## config.mk

```make
export PLATFORM = ihp-sg13g2
export DESIGN_NAME = aes_round_sched
export DESIGN_NICKNAME = d
export VERILOG_FILES = /design/src/rtl/aes_round_sched.sv
export SDC_FILE = /design/constraint.sdc
export NUM_CORES = 1
export LEC_CHECK = 0
export BUFFER_PORTS_ARGS = -buffer_cell sg13g2_buf_2
export CAP_MARGIN = 20
export CORE_ASPECT_RATIO = 0.7
export CORE_MARGIN = 22
export CORE_UTILIZATION = 45
export CTS_CLUSTER_DIAMETER = 150
export CTS_CLUSTER_SIZE = 6
export DETAILED_ROUTE_END_ITERATION = 12
export PLACE_DENSITY = 0.8
export SLEW_MARGIN = 25
export SYNTH_ARGS = -nofsm -noshare
export SYNTH_HDL_FRONTEND = slang
export SYNTH_SLANG_ARGS = --single-unit
```

## constraint.sdc

```tcl
create_clock -name clk -period 1.1 [get_ports clk]
set_input_delay 0.165 -clock clk [delete_from_list [all_inputs] [get_ports clk]]
set_output_delay 0.165 -clock clk [all_outputs]
set_load 0.005 [all_outputs]
```

## src/rtl/aes_round_sched.sv

```systemverilog
// AES-128 round sequencer: drives key-expansion strobes with rcon, round-datapath
// selects, and a held valid/ready completion handshake with a saturating block counter.
module aes_round_sched #(
    parameter int NR    = 10,
    parameter int CNT_W = 16
) (
    input  logic             clk,
    input  logic             rst,
    input  logic             start,
    output logic             ready,
    input  logic             abort,
    output logic             kld,
    output logic             key_step,
    output logic [7:0]       rcon,
    output logic [3:0]       round,
    output logic             sel_init,
    output logic             sel_final,
    output logic             busy,
    output logic             out_valid,
    input  logic             out_ready,
    output logic [CNT_W-1:0] blk_cnt
);

    typedef enum logic [2:0] {IDLE, LOAD, INIT, ROUND, FINAL, HOLD} state_t;

    localparam logic [3:0] NR_L  = 4'(NR);
    localparam logic [3:0] NR_M1 = 4'(NR - 1);

    // GF(2^8) multiply-by-x used to advance the round constant
    function automatic logic [7:0] xtime(input logic [7:0] b);
        return {b[6:0], 1'b0} ^ (b[7] ? 8'h1b : 8'h00);
    endfunction

    state_t           state_r, state_nx_s;
    logic [3:0]       round_r, round_nx_s;
    logic [7:0]       rcon_acc_r, rcon_acc_nx_s;
    logic             cnt_inc_s;
    logic             key_step_nx_s;
    logic             ready_r, kld_r, key_step_r, sel_init_r, sel_final_r, busy_r, out_valid_r;
    logic [7:0]       rcon_r;
    logic [CNT_W-1:0] blk_cnt_r;

    // Next-state, round index and rcon accumulator; abort overrides everything but rst
    always_comb begin
        state_nx_s    = state_r;
        round_nx_s    = round_r;
        rcon_acc_nx_s = rcon_acc_r;
        cnt_inc_s     = 1'b0;
        if (abort) begin
            state_nx_s = IDLE;
            round_nx_s = 4'd0;
        end else begin
            case (state_r)
                IDLE: begin
                    round_nx_s = 4'd0;
                    if (start) begin
                        state_nx_s    = LOAD;
                        rcon_acc_nx_s = 8'h01;
                    end else begin
                        state_nx_s = IDLE;
                    end
                end
                LOAD: begin
                    state_nx_s = INIT;
                    round_nx_s = 4'd0;
                end
                INIT: begin
                    state_nx_s    = ROUND;
                    round_nx_s    = 4'd1;
                    rcon_acc_nx_s = xtime(rcon_acc_r);
                end
                ROUND: begin
                    rcon_acc_nx_s = xtime(rcon_acc_r);
                    if (round_r == NR_M1) begin
                        state_nx_s = FINAL;
                        round_nx_s = NR_L;
                    end else begin
                        state_nx_s = ROUND;
                        round_nx_s = round_r + 4'd1;
                    end
                end
                FINAL: begin
                    state_nx_s = HOLD;
                    round_nx_s = NR_L;
                end
                HOLD: begin
                    if (out_ready) begin
                        state_nx_s = IDLE;
                        round_nx_s = 4'd0;
                        cnt_inc_s  = 1'b1;
                    end else begin
                        state_nx_s = HOLD;
                        round_nx_s = NR_L;
                    end
                end
                default: begin
                    state_nx_s = IDLE;
                    round_nx_s = 4'd0;
                end
            endcase
        end
    end

    assign key_step_nx_s = (state_nx_s == ROUND) || (state_nx_s == FINAL);

    // State and registered outputs, decoded from the state being entered
    always_ff @(posedge clk) begin
        if (!rst) begin
            state_r     <= IDLE;
            round_r     <= 4'd0;
            rcon_acc_r  <= 8'h00;
            rcon_r      <= 8'h00;
            ready_r     <= 1'b0;
            kld_r       <= 1'b0;
            key_step_r  <= 1'b0;
            sel_init_r  <= 1'b0;
            sel_final_r <= 1'b0;
            busy_r      <= 1'b0;
            out_valid_r <= 1'b0;
            blk_cnt_r   <= {CNT_W{1'b0}};
        end else begin
            state_r     <= state_nx_s;
            round_r     <= round_nx_s;
            rcon_acc_r  <= rcon_acc_nx_s;
            rcon_r      <= key_step_nx_s ? rcon_acc_r : 8'h00;
            ready_r     <= (state_nx_s == IDLE);
            kld_r       <= (state_nx_s == LOAD);
            key_step_r  <= key_step_nx_s;
            sel_init_r  <= (state_nx_s == INIT);
            sel_final_r <= (state_nx_s == FINAL);
            busy_r      <= (state_nx_s == LOAD) || (state_nx_s == INIT) || key_step_nx_s;
            out_valid_r <= (state_nx_s == HOLD);
            if (cnt_inc_s && (blk_cnt_r != {CNT_W{1'b1}})) begin
                blk_cnt_r <= blk_cnt_r + CNT_W'(1);
            end else begin
                blk_cnt_r <= blk_cnt_r;
            end
        end
    end

    assign ready     = ready_r;
    assign kld       = kld_r;
    assign key_step  = key_step_r;
    assign rcon      = rcon_r;
    assign round     = round_r;
    assign sel_init  = sel_init_r;
    assign sel_final = sel_final_r;
    assign busy      = busy_r;
    assign out_valid = out_valid_r;
    assign blk_cnt   = blk_cnt_r;

endmodule

```

==> metrics, run 1 <==
Util after Layout=0.5933; CP Data Arrival Time=1.20 ns; PnR Total Power=3.017 mW; Mapped Cells=220; tap cells=0; worst-path cell chain=nand4_1, buf_2, nor4_2, nand3_1, a221oi_1; period utilization=1.010; worst path bufs/invs=1; r2r startpoint=blk_cnt[2]$_SDFFE_PN0P_; max_cap viols=0; largest stage delay on the critical path=0.23 ns; pin count of the biggest net entering global routing=9; worst hold start=rst; Core Box Area=8383 µm²; routability cong.=0.4812; CTS tree=built; pins over their fanout limit=0; Register-to-Register Setup Slack=-0.01 ns; CP max FO=5; Setup-failing EPs final=2; Clock Sink Count=46; Vias/cell=between 5 and 6; HPWL Detailed=between 5000 and 6000 µm; DRC viols=0; RSZ-0062 raised after global routing=true; total gr overflow=0; final setup skew=0.004199 ns; yosys warns=1; synth top area cells=dfrbpq_1 58%, a21oi_1 5.6%, nor2_1 3.4%, and2_1 3.3%, nor3_1 3.0%; critical path class=reg -> reg; top-count cell post-synth=dfrbpq_1; Sw Share=0.1372; max_slew headroom=0.8887; global-route wire length before repair=10970 µm; fraction of the yosys area taken by sequential cells=0.5796; area of the mapped netlist=3888 µm²; Port Buffer Count=39; Max Slew Vio Count=0; Mean Syn Cell Area=between 15 and 20 µm²; Rows=20; root buffer cell=buf_4; initial antenna violation count=0; clk slew on worst S/H paths=roughly 0.050 ns; Final nets=351; Comb pwr share=0.029; leakage power of the design=229.8 nW; top cell type's share of synthesized area=0.5796; Yosys cell types=31; die area=between 15000 and 20000 µm²; hold path endpoint=rcon_acc_r[6]$_SDFFE_PN0P_; CP Capture Type=register; Fill cells=467; Detailed Routing Iterations Pass 1=4; Post-synth top cells=46 x dfrbpq_1, 24 x a21oi_1, 18 x nor2_1, 16 x inv_1, 14 x and2_1; Final ANT Viol Nets=0; Via Count=1849; die height=121.8 µm; dominant cell type by area after synthesis=dfrbpq_1; CP required=1.19 ns; status=complete, but fails checks; RR Endpoint=blk_cnt[14]$_SDFFE_PN0P_; Starting Density=0.4639; worst slew pin tran=0.2790 ns; WHS Path Cells=3; internal power=2.603 mW; fmax=0.8999 GHz; io pins=40; #FFs+latches synth=46; Die Width=approximately 160 µm; CTS buffer count=9; cts hold-fix bufs=0; clock tree buffer depth=2; vias in the first global route=1810; final worst slack=-0.01120 ns; crit path max-delay cell type=nor4_2; VDD IR max=about 6.6 mV; Pwr Density=between 600 and 700 nW/µm²; cells on worst reg2reg path=5; hold crit path type=in -> reg; Net Sw Power=414.0 µW; final hold viol count=0; hold slack=0.1398 ns; total wire length=about 7100 µm; ant diodes=0; violated checks=setup timing; drt wl/cell=20.62 µm; delay-heaviest family, CP=simple AND/OR/NAND/NOR gates; Most used DFF post-synth=dfrbpq_1; Tmin final=1.111 ns; area grow syn2layout=27.90%; total track usage=0.05246; Worst Setup Start Kind=register; fraction of power consumed by sequential logic=0.754; layout cell share with drive strength beyond 1=0.1908; Clk pwr share=0.217; Iteration-0 DRC Markers=between 100 and 150; CTS H-tree lvls=3; clock latency on the worst-skew pair=0.23 ns
logic make-up after synthesis:
group	synth area share
AOI/OAI and AO/OA	0.09518
xor gates and xnor gates	0.02240
buffers and inverters	0.04900
DFF	0.5796
muxes	0.01400
other	0.001867
and+or+nand+nor	0.2380
worst max path at each step:
stage	start	slack (ns)	cells past startpoint	end
2_1_floorplan	abort	-0.02	6	blk_cnt[8]$_SDFFE_PN0P_
5_1_grt	blk_cnt[0]$_SDFFE_PN0P_	-0.09	5	blk_cnt[14]$_SDFFE_PN0P_
6_report	blk_cnt[2]$_SDFFE_PN0P_	-0.01	5	blk_cnt[14]$_SDFFE_PN0P_
3_3_place_gp	abort	0.001	6	blk_cnt[3]$_SDFFE_PN0P_
3_5_place_dp	abort	-0.07	6	blk_cnt[14]$_SDFFE_PN0P_
4_1_cts	blk_cnt[10]$_SDFFE_PN0P_	0.0005	4	blk_cnt[14]$_SDFFE_PN0P_
stage by stage:
step | instances | setup TNS, ns | setup slack, ns | instance area (µm²)
after floorplan | 265 | -0.04427 | -0.02213 | 4215
after global placement | 331 | 0 | 0.001260 | 4741
after detailed placement | 331 | -0.1884 | -0.07068 | 4741
after CTS | 343 | 0 | 0.0005140 | 4897
after global routing | 346 | -0.5951 | -0.09263 | 4973
final | 346 | -0.01138 | -0.01120 | 4973
cell type report:
class | instances | area (µm²) | area share
Multi-Input combinational cell | 146 | 1481 | 0.2977
Tie cell | 46 | 333.8 | 0.06713
Clock inverter | 2 | 10.89 | 0.002189
Timing Repair Buffer | 81 | 673.1 | 0.1354
Sequential cell | 46 | 2257 | 0.4538
Clock buffer | 9 | 130.6 | 0.02627
Inverter | 16 | 87.09 | 0.01751
worst register-to-register path, delay by kind of cell, from the launching register on:
family / cells / stage delay (ns)
buf+inv: 1 / 0.12
simple gates: 3 / 0.49
flops: 1 / 0.19
compound gates: 1 / 0.17
flip-flops by register name, summed over array words and instances, names as in the netlist:
| signal | count |
|---|---|
| key_step | 1 |
| rcon | 8 |
| out_valid | 1 |
| sel_final | 1 |
| state_r | 3 |
| kld | 1 |
| blk_cnt | 16 |
| ready | 1 |
| busy | 1 |
| round | 4 |
| sel_init | 1 |
| rcon_acc_r | 8 |
metal layers:
metal,track usage,routed length [µm],vias up
Metal4,0,127,0
Metal3,0.08389,3222,29
Metal1,-,-,1005
Metal2,0.1328,3784,815
Metal5,0,0,-
timing repair:
action / CTS / global route
endpoints found under the setup margin: 7 / 15
pin swaps: 3 / 9
setup buffers: 1 / 3
gates resized for setup: 3 / 11
hold endpoints to repair: 0 / 0
power by group through the flow:
stage	registers, mW	logic (mW)	clock network, mW
6_report	2.27	0.0885	0.654
5_1_grt	2.27	0.0998	0.738
4_1_cts	2.27	0.0841	0.678
3_5_place_dp	2.30	0.0835	0
3_3_place_gp	2.30	0.0820	0
2_1_floorplan	2.30	0.0580	0
cells in the final DEF (no fill, tap or decap), drive strengths merged, types with 4 or more instances in the layout:
| cell type | instances |
|---|---|
| nor2b | 6 |
| buf | 90 |
| o21ai | 11 |
| nand2 | 9 |
| inv | 18 |
| nand4 | 4 |
| nor3 | 14 |
| dfrbpq | 46 |
| xnor2 | 4 |
| nand3 | 10 |
| nor4 | 10 |
| tiehi | 46 |
| nor2 | 18 |
| a21oi | 24 |
| and2 | 14 |
Note: power is estimated with default switching activity, not from simulation.
==> run 2: changes to the inputs <==
PLACE_DENSITY = 0.78   (was 0.8)
clock period = 1.4 ns   (was 1.1 ns; I/O delays follow)
==> metrics, run 2 (synthesis results as in run 1) <==
status=complete, no violations (was complete, but fails checks); CP max FO=5 (unchanged); critical path class=reg -> reg (unchanged); clk slew on worst S/H paths=0.04 ns (was 0.05 ns); CTS H-tree lvls=3 (unchanged); CTS tree=built (unchanged); die area=18890 µm² (unchanged); hold crit path type=in -> reg (unchanged); max_cap viols=0 (unchanged); total track usage=0.04907 (was 0.05246); hold slack=0.1939 ns (was 0.1398 ns); Clock Sink Count=46 (unchanged); Die Width=155.1 µm (unchanged); fraction of power consumed by sequential logic=0.758 (was 0.754); Tmin final=1.248 ns (was 1.111 ns); HPWL Detailed=5185 µm (was 5720 µm); cts hold-fix bufs=0 (unchanged); fmax=0.8012 GHz (was 0.8999 GHz); routability cong.=0.4834 (was 0.4812); die height=121.8 µm (unchanged); max reg flops=16 (unchanged); Metal4 Wirelength=103 µm (was 127 µm); Net Sw Power=314.3 µW (was 414.0 µW); number of gates resized after cts=0 (was 3); Post-CTS Setup Inserts=0 (was 1); WL Metal2=3372 µm (was 3784 µm); VDD IR max=6.044 mV (was 6.579 mV); initial antenna violation count=0 (unchanged); CP required=1.52 ns (was 1.19 ns); CP Data Arrival Time=1.37 ns (was 1.20 ns); layout cell share with drive strength beyond 1=0.1619 (was 0.1908); clock latency on the worst-skew pair=0.23 ns (about the same); DR WL Metal3=2994 µm (was 3222 µm); DR top layer=Metal4 (unchanged); Setup-failing EPs final=0 (was 2); period utilization=0.8916 (was 1.010); PnR Total Power=2.357 mW (was 3.017 mW); CP Capture Type=register (unchanged); DRC viols=0 (unchanged); Port Buffer Count=39 (unchanged); final worst slack=0.1518 ns (was -0.01120 ns); Rows=20 (unchanged); worst slew pin tran=0.3337 ns (was 0.2790 ns); Final nets=320 (was 351); Core Box Area=8383 µm² (unchanged); max_slew headroom=0.8669 (was 0.8887); leakage power of the design=248.1 nW (was 229.8 nW); Final ANT Viol Nets=0 (unchanged); commonest cells after routing, fill and taps aside=46 x dfrbpq_1, 46 x tiehi, 39 x buf_2, 24 x a21oi_1 (was 46 x tiehi, 44 x dfrbpq_1, 43 x buf_2, 37 x buf_1, 23 x a21oi_1); Pwr Density=503.0 nW/µm² (was 606.6 nW/µm²); total gr overflow=0 (unchanged); global-route wire length before repair=10220 µm (was 10970 µm); Via Count=1652 (was 1849); drt wl/cell=20.54 µm (was 20.62 µm); tap cells=0 (unchanged); fin cells=315 (was 346); setup TNS=0 ns (was -0.01138 ns); Clk pwr share=0.215 (was 0.217); vias in the first global route=1724 (was 1810); final setup skew=0.005038 ns (was 0.004199 ns); internal power=2.043 mW (was 2.603 mW); Starting Density=0.4639 (unchanged); CTS buffer count=9 (unchanged); dpl ws=0.1517 ns (was -0.07068 ns); final hold viol count=0 (unchanged); total wire length=6470 µm (was 7134 µm); Max Slew Vio Count=0 (unchanged); Comb pwr share=0.027 (was 0.029); root buffer cell=buf_4 (unchanged); io pins=40 (unchanged); area grow syn2layout=20.53% (was 27.90%); pins over their fanout limit=0 (unchanged); Iteration-0 DRC Markers=73 (was 137); ant diodes=0 (unchanged); Vias/cell=5.244 (was 5.344); pin count of the biggest net entering global routing=9 (unchanged); Detailed Routing Iterations Pass 1=4 (unchanged); DP Cell Count=304 (was 331); clock tree buffer depth=2 (unchanged); RSZ-0062 raised after global routing=false (was true); Sw Share=0.1333 (was 0.1372); Worst Setup Start Kind=register (unchanged)
==> run 2: worst paths after layout <==
path / startpoint / to / slack, ns / cells past startpoint
max: blk_cnt[2]$_SDFFE_PN0P_ / blk_cnt[8]$_SDFFE_PN0P_ / 0.15 / 4
min: abort / ready$_SDFF_PN0_ / 0.19 / 3
max reg2reg: blk_cnt[2]$_SDFFE_PN0P_ / blk_cnt[8]$_SDFFE_PN0P_ / 0.15 / 4
min reg2reg: rcon_acc_r[4]$_SDFFE_PN0P_ / rcon[4]$_SDFF_PN0_ / 0.29 / 1
==> run 2: routing by layer <==
layer	GRT usage	vias up
Metal1	-	938
Metal2	0.1186	693
Metal3	0.08185	21
Metal4	0.001018	0
Metal5	0	-
==> run 2: power by group through the flow <==
stage          combinational, mW  clock (mW)  sequential, mW
2_1_floorplan             0.0456           0            1.81
3_3_place_gp              0.0617           0            1.81
3_5_place_dp              0.0617           0            1.81
4_1_cts                   0.0621       0.526            1.79
5_1_grt                   0.0727       0.570            1.78
6_report                  0.0643       0.506            1.79
==> run 2: worst max-delay path: stages, from the launching register on <==
cell	delay, ns
dfrbpq_1	0.23
nand4_1	0.26
or4_1	0.32
nor3_1	0.15
mux2_1	0.19
==> run 2: layout make-up <==
cell class | count | area, µm²
inverter | 16 | 87.09
clock inverter | 2 | 10.89
fill | 467 | 3696
multi-input combinational | 146 | 1437
clock buffer | 9 | 130.6
sequential | 46 | 2253
tie | 46 | 333.8
timing repair buffer | 50 | 433.6
==> run 2: through the flow <==
step	util	cell area, µm²
global route	0.5591	4687
floorplan	-	4215
global placement	0.5422	4545
detailed placement	0.5422	4545
CTS	0.5591	4687
finish	0.5591	4687
==> run 3: changes to the inputs <==
MAX_ROUTING_LAYER = Metal4   (was default)
SETUP_SLACK_MARGIN = 0.5   (was default)
==> metrics, run 3 (synthesis results as in run 1) <==
Die Width=155.1 µm (unchanged); DRC viols=0 (unchanged); clock latency on the worst-skew pair=0.23 ns (about the same); clk slew on worst S/H paths=0.05 ns (was 0.04 ns); final setup skew=0.006774 ns (was 0.005038 ns); total gr overflow=0 (unchanged); CTS H-tree lvls=3 (unchanged); status=complete, no violations (unchanged); global-route wire length before repair=11890 µm (was 10220 µm); Critical Path Most Common Cell=nor3_2; WL Metal2=4211 µm (was 3372 µm); largest stage delay on the critical path=0.24 ns (was 0.32 ns); cts hold-fix bufs=0 (unchanged); max_cap viols=0 (unchanged); CP Data Arrival Time=1.23 ns (was 1.37 ns); dpl ws=0.1971 ns (was 0.1517 ns); max reg flops=16 (unchanged); root buffer cell=buf_4 (unchanged); Tmin final=1.122 ns (was 1.248 ns); CP Capture Type=register (unchanged); hold crit path type=in -> reg (unchanged); DR WL Metal3=3560 µm (was 2994 µm); Setup-failing EPs final=0 (unchanged); Core Box Area=8383 µm² (unchanged); clock tree buffer depth=2 (unchanged); Final nets=374 (was 320); CP required=1.51 ns (was 1.52 ns); VDD IR max=3.904 mV (was 6.044 mV); io pins=40 (unchanged); Rows=20 (unchanged); Max Slew Vio Count=0 (unchanged); setup TNS=0 ns (unchanged); Final ANT Viol Nets=0 (unchanged); pin count of the biggest net entering global routing=9 (unchanged); pins over their fanout limit=0 (unchanged); routability cong.=0.6043 (was 0.4834); Pwr Density=445.5 nW/µm² (was 503.0 nW/µm²); Metal4 Wirelength=501 µm (was 103 µm); DP Cell Count=306 (was 304); CTS buffer count=9 (unchanged); final worst slack=0.2779 ns (was 0.1518 ns); worst slew pin tran=0.2610 ns (was 0.3337 ns); Design Area, Final=5470 µm² (was 4687 µm²); CTS tree=built (unchanged); CP max FO=8 (was 5); initial antenna violation count=0 (unchanged); vias in the first global route=1887 (was 1724); commonest cells after routing, fill and taps aside=55 x buf_2, 46 x tiehi, 45 x buf_1, 32 x dfrbpq_1, 17 x inv_1 (was 46 x dfrbpq_1, 46 x tiehi, 39 x buf_2, 24 x a21oi_1); Iteration-0 DRC Markers=139 (was 73); final hold viol count=0 (unchanged); area grow syn2layout=40.69% (was 20.53%); layout cell share with drive strength beyond 1=0.3369 (was 0.1619); ant diodes=0 (unchanged); PnR Total Power=2.437 mW (was 2.357 mW); fmax=0.8912 GHz (was 0.8012 GHz); crit path max-delay cell type=nor3_2 (was or4_1); max_slew headroom=0.8959 (was 0.8669); Starting Density=0.4639 (unchanged); Worst Setup Start Kind=register (unchanged); Via Count=2026 (was 1652); Fill cells=403 (was 467); fin cells=374 (was 315); die area=18890 µm² (unchanged); total track usage=0.08054 (was 0.04907); die height=121.8 µm (unchanged); Detailed Routing Iterations Pass 1=4 (unchanged); total wire length=8274 µm (was 6470 µm); RSZ-0062 raised after global routing=true (was false); critical path class=reg -> reg (unchanged); HPWL Detailed=5309 µm (was 5185 µm); tap cells=0 (unchanged); most common cell after layout, fill and taps aside=buf_2; worst-path cell chain=nand2b_2, buf_4, nor3_2, nor2b_2, buf_2, nor3_2 (was nand4_1, or4_1, nor3_1, mux2_1); Clock Sink Count=46 (unchanged); Vias/cell=5.417 (was 5.244); period utilization=0.8015 (was 0.8916); drt wl/cell=22.12 µm (was 20.54 µm); Port Buffer Count=39 (unchanged); placed cell area=4600 µm² (was 4545 µm²); leakage power of the design=214.3 nW (was 248.1 nW); Util after Layout=0.6526 (was 0.5591); hold slack=0.1854 ns (was 0.1939 ns)
-- run 3: metal layers --
metal,track usage,share of wire
Metal4,0,0.061
Metal3,0.09208,0.43
Metal2,0.1453,0.51
Metal5,-,0
-- run 3: worst paths after layout --
kind	from	end	slack, ns	cells after the start
worst max-delay path	state_r[1]$_SDFF_PN0_	blk_cnt[3]$_SDFFE_PN0P_	0.28	6
worst min-delay path	rst	blk_cnt[5]$_SDFFE_PN0P_	0.19	3
worst max register to register	state_r[1]$_SDFF_PN0_	blk_cnt[3]$_SDFFE_PN0P_	0.28	6
worst min register to register	rcon_acc_r[0]$_SDFFE_PN0P_	rcon[0]$_SDFF_PN0_	0.29	1
-- run 3: report_power, final --
part | internal [mW] | switching, mW
clock | 0.280 | 0.287
sequential | 1.78 | 0.00346
combinational | 0.0259 | 0.0550
total | 2.09 | 0.346
-- run 3: repair_timing --
item / 4_1_cts / 5_1_grt
pin swaps: 17 / 20
hold endpoints to repair: 0 / 0
endpoints found under the setup margin: 40 / 42
setup buffers: 30 / 22
resized for setup: 30 / 25
-- run 3: area by class of cell --
type                            count  area, µm²  area share
Tie cell                           46      333.8     0.06103
Clock inverter                      2      10.89    0.001990
Multi-Input combinational cell    146       1644      0.3005
Inverter                           16      88.91     0.01625
Sequential cell                    46       2279      0.4166
Clock buffer                       14      166.9     0.03051
Timing Repair Buffer              104      947.1      0.1731
-- run 3: critical path: cells and delay by family, from the launching register on --
family / cells / cell delay (ns)
buf+inv: 2 / 0.19
flops: 1 / 0.21
simple gates: 4 / 0.59
